==> src/rtl/core_mem_arbiter.sv <==
// rtl/core_mem_arbiter.sv - round-robin arbiter sharing one memory port between instr fetch and data ports
// Optional statistics counters enabled with CORE_MEM_ARB_STATS_EN.
module core_mem_arbiter #(
  parameter int ADDR_WIDTH      = 64,
  parameter int DATA_WIDTH      = 64,
  parameter int MAX_OUTSTANDING = 2
) (
  input  logic                    clk_i,
  input  logic                    rst_ni,
  input  logic                    instr_req_i,
  input  logic [ADDR_WIDTH-1:0]   instr_addr_i,
  output logic                    instr_gnt_o,
  output logic                    instr_rvalid_o,
  output logic [DATA_WIDTH-1:0]   instr_rdata_o,
  input  logic                    data_req_i,
  input  logic [ADDR_WIDTH-1:0]   data_addr_i,
  input  logic                    data_we_i,
  input  logic [DATA_WIDTH/8-1:0] data_be_i,
  input  logic [DATA_WIDTH-1:0]   data_wdata_i,
  output logic                    data_gnt_o,
  output logic                    data_rvalid_o,
  output logic [DATA_WIDTH-1:0]   data_rdata_o,
  output logic                    mem_req_o,
  output logic [ADDR_WIDTH-1:0]   mem_addr_o,
  output logic                    mem_we_o,
  output logic [DATA_WIDTH/8-1:0] mem_be_o,
  output logic [DATA_WIDTH-1:0]   mem_wdata_o,
  input  logic                    mem_gnt_i,
  input  logic                    mem_rvalid_i,
  input  logic [DATA_WIDTH-1:0]   mem_rdata_i
`ifdef CORE_MEM_ARB_STATS_EN
  ,
  output logic [31:0]             stat_instr_grants_o,
  output logic [31:0]             stat_data_grants_o,
  output logic [31:0]             stat_conflicts_o
`endif
);

  localparam int BE_W  = DATA_WIDTH / 8;
  localparam int PTR_W = (MAX_OUTSTANDING > 1) ? $clog2(MAX_OUTSTANDING) : 1;
  localparam int CNT_W = $clog2(MAX_OUTSTANDING + 1);

  typedef enum logic [1:0] {IDLE, LOCK_I, LOCK_D} state_e;

  state_e           state_q, state_d;
  logic             rr_data_q;  // 1: data wins the next tie
  logic             sel_data, sel_req;
  logic             fifo_full, fifo_empty, push, pop, head;
  logic [PTR_W-1:0] wr_ptr_q, rd_ptr_q;
  logic [CNT_W-1:0] count_q;
  logic             ids_q [MAX_OUTSTANDING];

  function automatic logic [PTR_W-1:0] ptr_inc(input logic [PTR_W-1:0] p);
    return (p == PTR_W'(MAX_OUTSTANDING - 1)) ? '0 : p + PTR_W'(1);
  endfunction

  assign fifo_full  = (count_q == CNT_W'(MAX_OUTSTANDING));
  assign fifo_empty = (count_q == '0);
  assign head       = ids_q[rd_ptr_q];

  always_comb begin
    state_d     = state_q;
    sel_data    = 1'b0;
    mem_addr_o  = '0;
    mem_we_o    = 1'b0;
    mem_be_o    = '0;
    mem_wdata_o = '0;
    unique case (state_q)
      LOCK_I:  sel_data = 1'b0;
      LOCK_D:  sel_data = 1'b1;
      default: sel_data = (instr_req_i && data_req_i) ? rr_data_q : data_req_i;
    endcase
    sel_req   = sel_data ? data_req_i : instr_req_i;
    mem_req_o = rst_ni && sel_req && !fifo_full;
    // A stalled grant freezes the selection; a full FIFO leaves the state alone.
    if (mem_req_o) state_d = mem_gnt_i ? IDLE : (sel_data ? LOCK_D : LOCK_I);
    if (rst_ni) begin
      if (sel_data) begin
        mem_addr_o  = data_addr_i;
        mem_we_o    = data_we_i;
        mem_be_o    = data_be_i;
        mem_wdata_o = data_wdata_i;
      end else begin
        mem_addr_o  = instr_addr_i;
        mem_be_o    = {BE_W{1'b1}};
      end
    end
  end

  assign push           = mem_req_o && mem_gnt_i;
  assign pop            = mem_rvalid_i && !fifo_empty;
  assign instr_gnt_o    = push && !sel_data;
  assign data_gnt_o     = push && sel_data;
  assign instr_rvalid_o = pop && !head;
  assign data_rvalid_o  = pop && head;
  assign instr_rdata_o  = rst_ni ? mem_rdata_i : '0;
  assign data_rdata_o   = rst_ni ? mem_rdata_i : '0;

  always_ff @(posedge clk_i or negedge rst_ni) begin
    if (!rst_ni) begin
      state_q   <= IDLE;
      rr_data_q <= 1'b1;
      wr_ptr_q  <= '0;
      rd_ptr_q  <= '0;
      count_q   <= '0;
    end else begin
      state_q <= state_d;
      if (push) begin
        wr_ptr_q  <= ptr_inc(wr_ptr_q);
        rr_data_q <= !sel_data;
      end
      if (pop) rd_ptr_q <= ptr_inc(rd_ptr_q);
      case ({push, pop})
        2'b10:   count_q <= count_q + CNT_W'(1);
        2'b01:   count_q <= count_q - CNT_W'(1);
        default: count_q <= count_q;
      endcase
    end
  end

  always_ff @(posedge clk_i) begin
    if (push) ids_q[wr_ptr_q] <= sel_data;
  end

`ifdef CORE_MEM_ARB_STATS_EN
  always_ff @(posedge clk_i or negedge rst_ni) begin
    if (!rst_ni) begin
      stat_instr_grants_o <= '0;
      stat_data_grants_o  <= '0;
      stat_conflicts_o    <= '0;
    end else begin
      if (instr_gnt_o) stat_instr_grants_o <= stat_instr_grants_o + 32'd1;
      if (data_gnt_o)  stat_data_grants_o  <= stat_data_grants_o + 32'd1;
      if (instr_req_i && data_req_i && (instr_gnt_o ^ data_gnt_o))
        stat_conflicts_o <= stat_conflicts_o + 32'd1;
    end
  end
`endif

endmodule

==> config.mk <==
export PLATFORM = asap7
export DESIGN_NAME = core_mem_arbiter
export DESIGN_NICKNAME = d
export VERILOG_FILES = /design/src/rtl/core_mem_arbiter.sv
export SDC_FILE = /design/constraint.sdc
export NUM_CORES = 1
export LEC_CHECK = 0
export BUFFER_PORTS_ARGS = -buffer_cell BUFx4_ASAP7_75t_R
export CORE_AREA = 1 1 17.8 18
export CORNER = TC
export DETAILED_ROUTE_END_ITERATION = 12
export DIE_AREA = 0 0 18.8 19
export GPL_TIMING_DRIVEN = 0
export SKIP_LAST_GASP = 1
export SYNTH_ARGS = -nofsm -noshare
export SYNTH_HDL_FRONTEND = slang
export SYNTH_SLANG_ARGS = --single-unit
==> constraint.sdc <==
# times in ps, capacitances in fF
create_clock -name clk_i -period 270 [get_ports clk_i]
set_clock_uncertainty 10 [all_clocks]
set_input_delay 54 -clock clk_i [delete_from_list [all_inputs] [get_ports clk_i]]
set_output_delay 54 -clock clk_i [all_outputs]
set_load 2 [all_outputs]
==> impl_summary.md, run 1 <==
Clock tree
The clock root buffer is BUFx4_ASAP7_75t_R. After clock tree synthesis, the clock-pin slew on the worst setup and hold paths is 15 ps. The clock latency at the later pin of the worst-skew pair is 47 ps. The number of buffers inserted during clock tree synthesis is 3. The TritonCTS clock tree is done. The maximum root-to-sink buffer count is 2. In this run the number of H-tree levels came out at 1.

The clock drives 9 sinks.

STA
The number of failing hold endpoints at the final stage is 0. Counting I/O delays and the setup requirement, the final critical path takes 360.7 ps. For the pin with the worst max-slew slack, the measured transition is 49.73 ps. The worst setup slack after layout is -90.73 ps.

Setup repair after global routing could not meet its margin everywhere. The achievable frequency is 2772 MHz. The setup-violating endpoint count in the final report is 144. Measured against its own limit, the worst slew margin works out to 0.8446. The max-slew violation count is 0. Of the available clock period, the critical path in the final layout requires 1.336.

Finish
The number of antenna diodes in the final layout is 0. Of the cells placed in the final design, the portion with a size suffix greater than 1 is 0.9037. The final layout net count is 1362. The layout-stage area growth over the synthesis result is 157.4%. The number of standard cells in the final layout excluding fillers is 1214.

GRT
The maximum number of pins on one net before global-route repair is 11. The global router's overall resource usage is 0.1019. The leftover overflow at the end of global routing is 0. The first global-routing pass estimated 4403 microns of wire. The via count of the first global-routing pass came to 6888.

Floorplanning
Row generation in the floorplan step produced 62 rows. The x dimension of the die is 18.80 microns. The area of the die is 357.2 sq um. 541 I/O pins were placed. The overall die height is 19 microns. The starting density of the core is 0.1639. The standard cell core area is 280.2 sq um.

Critical path
On the worst path, the slowest cell contributes a delay of 67 ps. The slowest stage cell on the critical path is DFFASRHQNx1_ASAP7_75t_R. The critical path endpoint category is an output port. The kind of launch point of the worst setup path is a register. The cell repeated most along the worst path is BUFx6f_ASAP7_75t_R.

The worst endpoint required time is 206 ps. The worst setup path category is reg2out. The critical path goes through AO21x1, MAJx2, BUFx6f, BUFx6f, AND2x2, OA21x2, BUFx6f. For the worst setup path, the data arrival time is 297 ps.

Of all nets on the critical path, the largest fanout is 6.

Route
For this block, the initial DRC count from the detailed router was 89. The via count normalized by instance count is 5.974. The detail route stage leaves a number of antenna-violating nets equal to 0. The M2 wire length is 1072 microns. The total detailed-routing wirelength is 3240 microns.

The number of remaining DRC errors is 0. The M3 wire length is 1160 microns. The total iterations of the first detailed-routing run is 3. Summing over every cut layer, the via total after detailed routing is 7253. The per-cell routed wire length is 2.669 microns. Detailed routing placed a total of 518 microns of wire on M4.

Power and ir drop
The switching power of the nets is 602.4 uW. Of the total power, the share spent switching nets is 0.3676. The sequential group share of total power is 0.048.

In this run the power density over the cells is 13860 nW/um^2. The worst-case vdd ir drop is 3.924 mV. The combinational share of power is 0.929. The design draws 1639 uW. The analysis attributes to cell leakage a power of 0.1427 uW. The cell-internal power is 1036 uW. The share of total power dissipated in the clock network is 0.023.

Logic synthesis
The share of the yosys chip area belonging to registers is 0.07045. The post-synthesis sequential element count is 9. Ranked by total cell area, the synthesized netlist is headed by AND2x2_ASAP7_75t_R (38%), BUFx2_ASAP7_75t_R (17%), OA21x2_ASAP7_75t_R (17%). The fraction of post-synthesis cell area in the top cell type by area is 0.3770. The cell taking the most area after synthesis is AND2x2_ASAP7_75t_R. The area of the mapped netlist is 45.94 sq um. The average instance in the mapped netlist occupies 0.09207 sq um. Synthesis instantiated 23 different standard cells from the library. The count of yosys warnings during synthesis is 1. In the synthesized netlist, the number of instances is 499.

Place
During placement, the flow inserted port buffers numbering 540. The congestion estimate from routability-driven global placement came to 0.6107. The placed wire-length estimate is 2801 microns.

The count of placed standard cells including taps is 1169. The placement-stage worst setup slack is -74.19 ps.

Job
The count of max-cap constraint violations is 0.

Min path
The classification of the worst-slack hold path is in2async.

Outcome
The flow ran to the end, but the final reports show violations. The checks that failed: setup timing.
synth_stat cells (all sizes together):
cell       count
NAND2          4
AND2         198
OAI21          2
DFFASRHQN      7
AOI21          4
MAJ            3
DFFHQN         2
INV           10
AO21           4
TIEHI          1
OR4            1
OR3            2
AND3          67
AO221          1
BUF          110
OA21          75
XNOR2          2
NAND3          1
OA211          4
NOR2           1
kinds of logic (layout without fill, tap and decap cells):
kind of cell | count (synthesis) | in the layout | synth area share
XOR/XNOR | 2 | 2 | 0.006982
AND/OR/NAND/NOR | 274 | 274 | 0.5236
adder cells (fa/ha/maj) | 3 | 3 | 0.008569
flip-flops | 9 | 9 | 0.07045
AO/OA/AOI/OAI | 90 | 90 | 0.2028
buffers and inverters | 120 | 705 | 0.1866
other | 1 | 7 | 0.0009521
what timing repair did:
item,CTS,global route
resized for setup,138,120
pin swaps,28,38
hold buffers,2,0
setup buffers,11,21
endpoints found under the setup margin,273,275
cloned,6,5
hold endpoints to repair,6,0
worst max-delay path, delay by kind of cell (launching register included):
family	cells	cell delay, ps
buffers and inverters	3	69
flip-flops	1	67
AO/OA/AOI/OAI	2	53
adder cells (fa/ha/maj)	1	36
AND/OR/NAND/NOR	1	20
power by group through the flow:
stage | sequential (uW) | clock, uW | combinational (uW)
3_5_place_dp | 83.0 | 0 | 1170
6_report | 78.1 | 38.3 | 1520
5_1_grt | 79.2 | 40.0 | 1580
3_3_place_gp | 82.5 | 0 | 1170
4_1_cts | 78.5 | 38.2 | 1380
2_1_floorplan | 80.3 | 0 | 698
sequential cells by signal (all words and copies together) (netlist names):
| register | cells |
|---|---|
| ids_q | 2 |
| wr_ptr_q | 1 |
| rr_data_q | 1 |
| rd_ptr_q | 1 |
| state_q | 2 |
| count_q | 2 |
cell type report:
| cell class | count | area [sq um] |
|---|---|---|
| timing repair buffer | 583 | 62.80 |
| multi-input combinational | 369 | 36.61 |
| tie | 7 | 0.3062 |
| sequential | 9 | 3.237 |
| fill | 1450 | 162.0 |
| tap | 124 | 3.616 |
| inverter | 10 | 0.4957 |
| clock buffer | 4 | 0.3791 |
| buffer | 108 | 10.82 |
through the flow:
stage	cell area [sq um]	TNS, ps	utilization	hold WS [ps]
floorplan	46.77	-385.0	-	17.33
global route	118.3	-12569	0.4220	11.35
CTS	111.9	-13556	0.3993	14.56
global placement	105.5	-11119	0.3765	43.12
finish	118.3	-11124	0.4220	12.18
detailed placement	105.5	-11459	0.3765	43.23
final timing paths:
| path | start | endpoint | slack [ps] | depth (start not counted) |
|---|---|---|---|---|
| min | rst_ni | rr_data_q | 12 | 2 |
| min in group clk_i | mem_gnt_i | state_q[1] | 30 | 3 |
| max | rr_data_q | mem_addr_o[29] | -91 | 7 |
| min reg2reg | ids_q[1] | ids_q[1] | 44 | 1 |
| max in group asynchronous | rst_ni | rr_data_q | 215 | 2 |
| max reg2reg | state_q[1] | count_q[0] | -5 | 7 |
per-layer routing:
metal / track usage / up-vias / part of all wire
M7: 0 / - / 0
M6: 0 / 0 / 0
M5: 0.08651 / 0 / 0.15
M4: 0.06885 / 381 / 0.16
M3: 0.1555 / 766 / 0.36
M2: 0.2046 / 3386 / 0.33
M1: - / 2720 / -
cell usage in the layout (no fill, tap or decap), types with 7 or more instances in the layout:
cell type	Yosys	routed
BUFx4_ASAP7_75t_R	0	472
AND2x2_ASAP7_75t_R	198	166
BUFx2_ASAP7_75t_R	107	83
BUFx6f_ASAP7_75t_R	1	75
OA21x2_ASAP7_75t_R	75	75
AND3x1_ASAP7_75t_R	67	63
BUFx3_ASAP7_75t_R	2	32
AND2x4_ASAP7_75t_R	0	32
BUFx4f_ASAP7_75t_R	0	18
BUFx12f_ASAP7_75t_R	0	15
INVx1_ASAP7_75t_R	9	8
DFFASRHQNx1_ASAP7_75t_R	7	7
TIEHIx1_ASAP7_75t_R	1	7
(Power assumes the default switching activity.)
==> run 2, diff against run 1 <==
--- a/config.mk
+++ b/config.mk
@@ -11,6 +11,7 @@
 export DETAILED_ROUTE_END_ITERATION = 12
 export DIE_AREA = 0 0 18.8 19
 export GPL_TIMING_DRIVEN = 0
+export REMOVE_ABC_BUFFERS = 1
 export SKIP_LAST_GASP = 1
 export SYNTH_ARGS = -nofsm -noshare
 export SYNTH_HDL_FRONTEND = slang
==> impl_summary.md, run 2 (synthesis gave the netlist of run 1 again) <==
Power and ir drop
The reported leakage power is 0.1354 uW (-5.1%). The combinational share of power is 0.929 (about the same). The ratio of total power to cell area came to 14580 nW/um^2 (+5.2%). The clock share of power was 0.023 (about the same).

The cell-internal power was 1028 uW (-0.78%). The switching power of the nets came to 615.3 uW (+2.1%). The switching share of power is 0.3744 (+0.006778). The total power after layout came to 1643 uW (+0.29%). The sequential group share of total power is 0.048 (about the same).

The worst-case vdd ir drop is 4.458 mV (+14%).

Outcome
The flow ran to the end, but the final reports show violations. The final reports fail on setup timing.

Route
The count of antenna-violating nets left after detailed routing was 0 (unchanged). The total via count after detailed routing is 6941 (-4.3%). The per-cell routed wire length is 2.867 microns (+7.4%).

The total detailed-routing wirelength came to 3245 microns (+0.15%). The violation count after the first detailed-routing iteration is 63 (-29%). The number of remaining DRC errors is 0 (unchanged). The via count normalized by instance count came to 6.132 (+2.6%). The total iterations of the first detailed-routing run is 3 (unchanged).

Finish
In the layout the commonest cells are BUFx4_ASAP7_75t_R (492), AND2x2_ASAP7_75t_R (167), OA21x2_ASAP7_75t_R (75). The number of fillers in the final layout is 1438 (-0.83%). The most common library cell in the layout ignoring fill and taps is BUFx4_ASAP7_75t_R.

The final layout net count is 1280 (-6.0%). The fraction of layout cells with a size suffix above 1 is 0.8948 (-0.008828). The layout-stage area growth over the synthesis result is 145.4%. The final antenna diode count was 0 (unchanged).

The number of standard cells in the final layout excluding fillers is 1132 (-6.8%). The largest registers in the layout are count_q: 2 flops, ids_q: 2 flops, state_q: 2 flops.

Clock tree
The clock latency at the later pin of the worst-skew pair is 47 ps (about the same). The root buffer cell chosen for the clock tree is BUFx4_ASAP7_75t_R. The total clock sinks came to 9 (unchanged). The clock-pin slew on the worst setup and hold paths came to 14 ps (about the same). The maximum root-to-sink buffer count is 2 (unchanged). The deepest level of the CTS H-tree is 1 (unchanged). The number of buffers inserted during clock tree synthesis is 3 (unchanged).

The TritonCTS clock tree is done.

Critical path
The number of stages on the worst setup path was 7 (unchanged). The worst endpoint required time was 206 ps (about the same). The maximum fanout count along the critical path was 7 (+1). The cell repeated most along the worst path is BUFx16f_ASAP7_75t_R. STA classifies the critical path startpoint as a register. The highest cell delay on the worst timing path is 70 ps (+2 ps). The worst setup path category is reg2out. The largest individual stage delay along the critical path comes from the cell DFFASRHQNx1_ASAP7_75t_R.

The critical path endpoint category is an output port. The worst-case reg-to-reg path depth came to 8 (+1). The signal on the critical path passes through AOI21x1, MAJx3, BUFx16f, BUFx16f, AND2x2, OA21x2, BUFx4. The count of buffering cells on the critical path with inverters included is 3 (unchanged). The signal arrival time at the worst endpoint was 301 ps (+4 ps). Broken down by cell family, the worst path's largest delay share belongs to buffers and inverters.

Floorplanning
The area of the die is 357.2 sq um (unchanged). The starting density of the core came to 0.1639 (unchanged). The standard cell core area is 280.2 sq um (unchanged). The x dimension of the die is 18.80 microns (unchanged). The overall die height is 19 microns (unchanged).

The floorplan row count is 62 (unchanged). The top-level port count is 541 (unchanged).

STA
Setup repair after global routing could not meet its margin everywhere. The setup-violating endpoint count in the final report is 147 (+2.1%). The final clock period utilization by the worst path is 1.352 (+0.01608). The max-slew violation count came to 0 (unchanged).

The final critical delay including setup and external delays is 365.1 ps (+4.342 ps). The achievable frequency is 2739 MHz (-1.2%). The tightest slew margin relative to the limit is 0.7837 (-0.06087). The post-route worst hold slack is 3.765 ps (-8.412 ps). The number of failing hold endpoints at the final stage came to 0 (unchanged).

The slew of the pin with the lowest slew margin came to 69.21 ps (+19.48 ps). The worst setup slack after layout is -95.08 ps (-4.342 ps).

Place
The placed wire-length estimate is 2420 microns (-14%). The placer congestion estimate is 0.5848 (-4.2%). The count of input and output buffers came to 540 (unchanged). The count of placed standard cells including taps is 1064 (-9.0%).

GRT
The wire length of the first global-routing pass is 4317 microns (-2.0%). The maximum number of pins on one net before global-route repair is 47 (+36). The via count of the first global-routing pass is 6666 (-3.2%).

The leftover overflow at the end of global routing is 0 (unchanged). The global router's overall resource usage is 0.1007 (-0.001234).

Job
The count of max-cap constraint violations is 0 (unchanged).

Min path
The min-delay analysis places its worst path in the category in2async.
run 2: cell count changes in the layout (fill, tap and decap cells not counted), sizes merged:
cell,previous run,this run
AO21,4,5
MAJ,3,15
BUF,695,600
run 2: path summary, 6_finish.rpt:
check | startpoint | endpoint | slack, ps
max | rr_data_q | mem_addr_o[21] | -95
min | rst_ni | rr_data_q | 4
max reg2reg | state_q[0] | count_q[1] | -38
min reg2reg | ids_q[1] | ids_q[1] | 42
max in group asynchronous | rst_ni | rd_ptr_q | 197
min in group clk_i | mem_gnt_i | state_q[1] | 28
run 2: layout make-up:
cell class	count	area, sq um	share of cell area
flip-flops and latches	9	3.237	0.02871
tie cells	7	0.3062	0.002716
clock buffers	4	0.3791	0.003363
repair buffers	596	66.73	0.5920
multi-input cells	382	37.91	0.3363
inverters	10	0.5540	0.004915
well taps	124	3.616	0.03207
run 2: worst reg2reg max path, delay by kind of cell, from the launching register on:
| kind | cells | stage delay (ps) |
|---|---|---|
| AO/OA/AOI/OAI | 3 | 102 |
| buffers and inverters | 4 | 87 |
| AND/OR/NAND/NOR | 1 | 38 |
| flip-flops | 1 | 68 |
run 2: per-layer routing:
metal / GRT usage / vias up / wire, microns
M4: 0.05763 / 350 / 476
M7: 0 / - / 0
M1: - / 2583 / -
M2: 0.1920 / 3274 / 1031
M6: 0 / 0 / 0
M3: 0.1695 / 734 / 1262
M5: 0.08605 / 0 / 475
run 2: through the flow:
step | setup slack [ps] | TNS [ps] | cell area (sq um) | utilization
after floorplan | -122.5 | -14978 | 38.08 | -
after global placement | -230.9 | -44202 | 96.81 | 0.3455
after detailed placement | -155.9 | -18019 | 98.66 | 0.3521
after CTS | -92.61 | -11446 | 109.5 | 0.3906
after global routing | -104.7 | -13379 | 112.7 | 0.4023
final | -95.08 | -12115 | 112.7 | 0.4023
run 2: power groups by stage:
stage	clock network (uW)	registers (uW)	logic [uW]
6_report	37.6	79.4	1530
5_1_grt	39.1	81.0	1590
4_1_cts	37.9	78.9	1460
3_5_place_dp	0	83.0	1110
3_3_place_gp	0	82.0	1030
2_1_floorplan	0	80.5	609
run 2: repair_timing:
action                     4_1_cts  5_1_grt
hold buffers                     2        0
setup endpoints to repair      275      178
pin swaps                       39       32
cloned                          20        5
hold endpoints to repair         5        0
gates resized for setup        126       53
setup buffers                   26       14
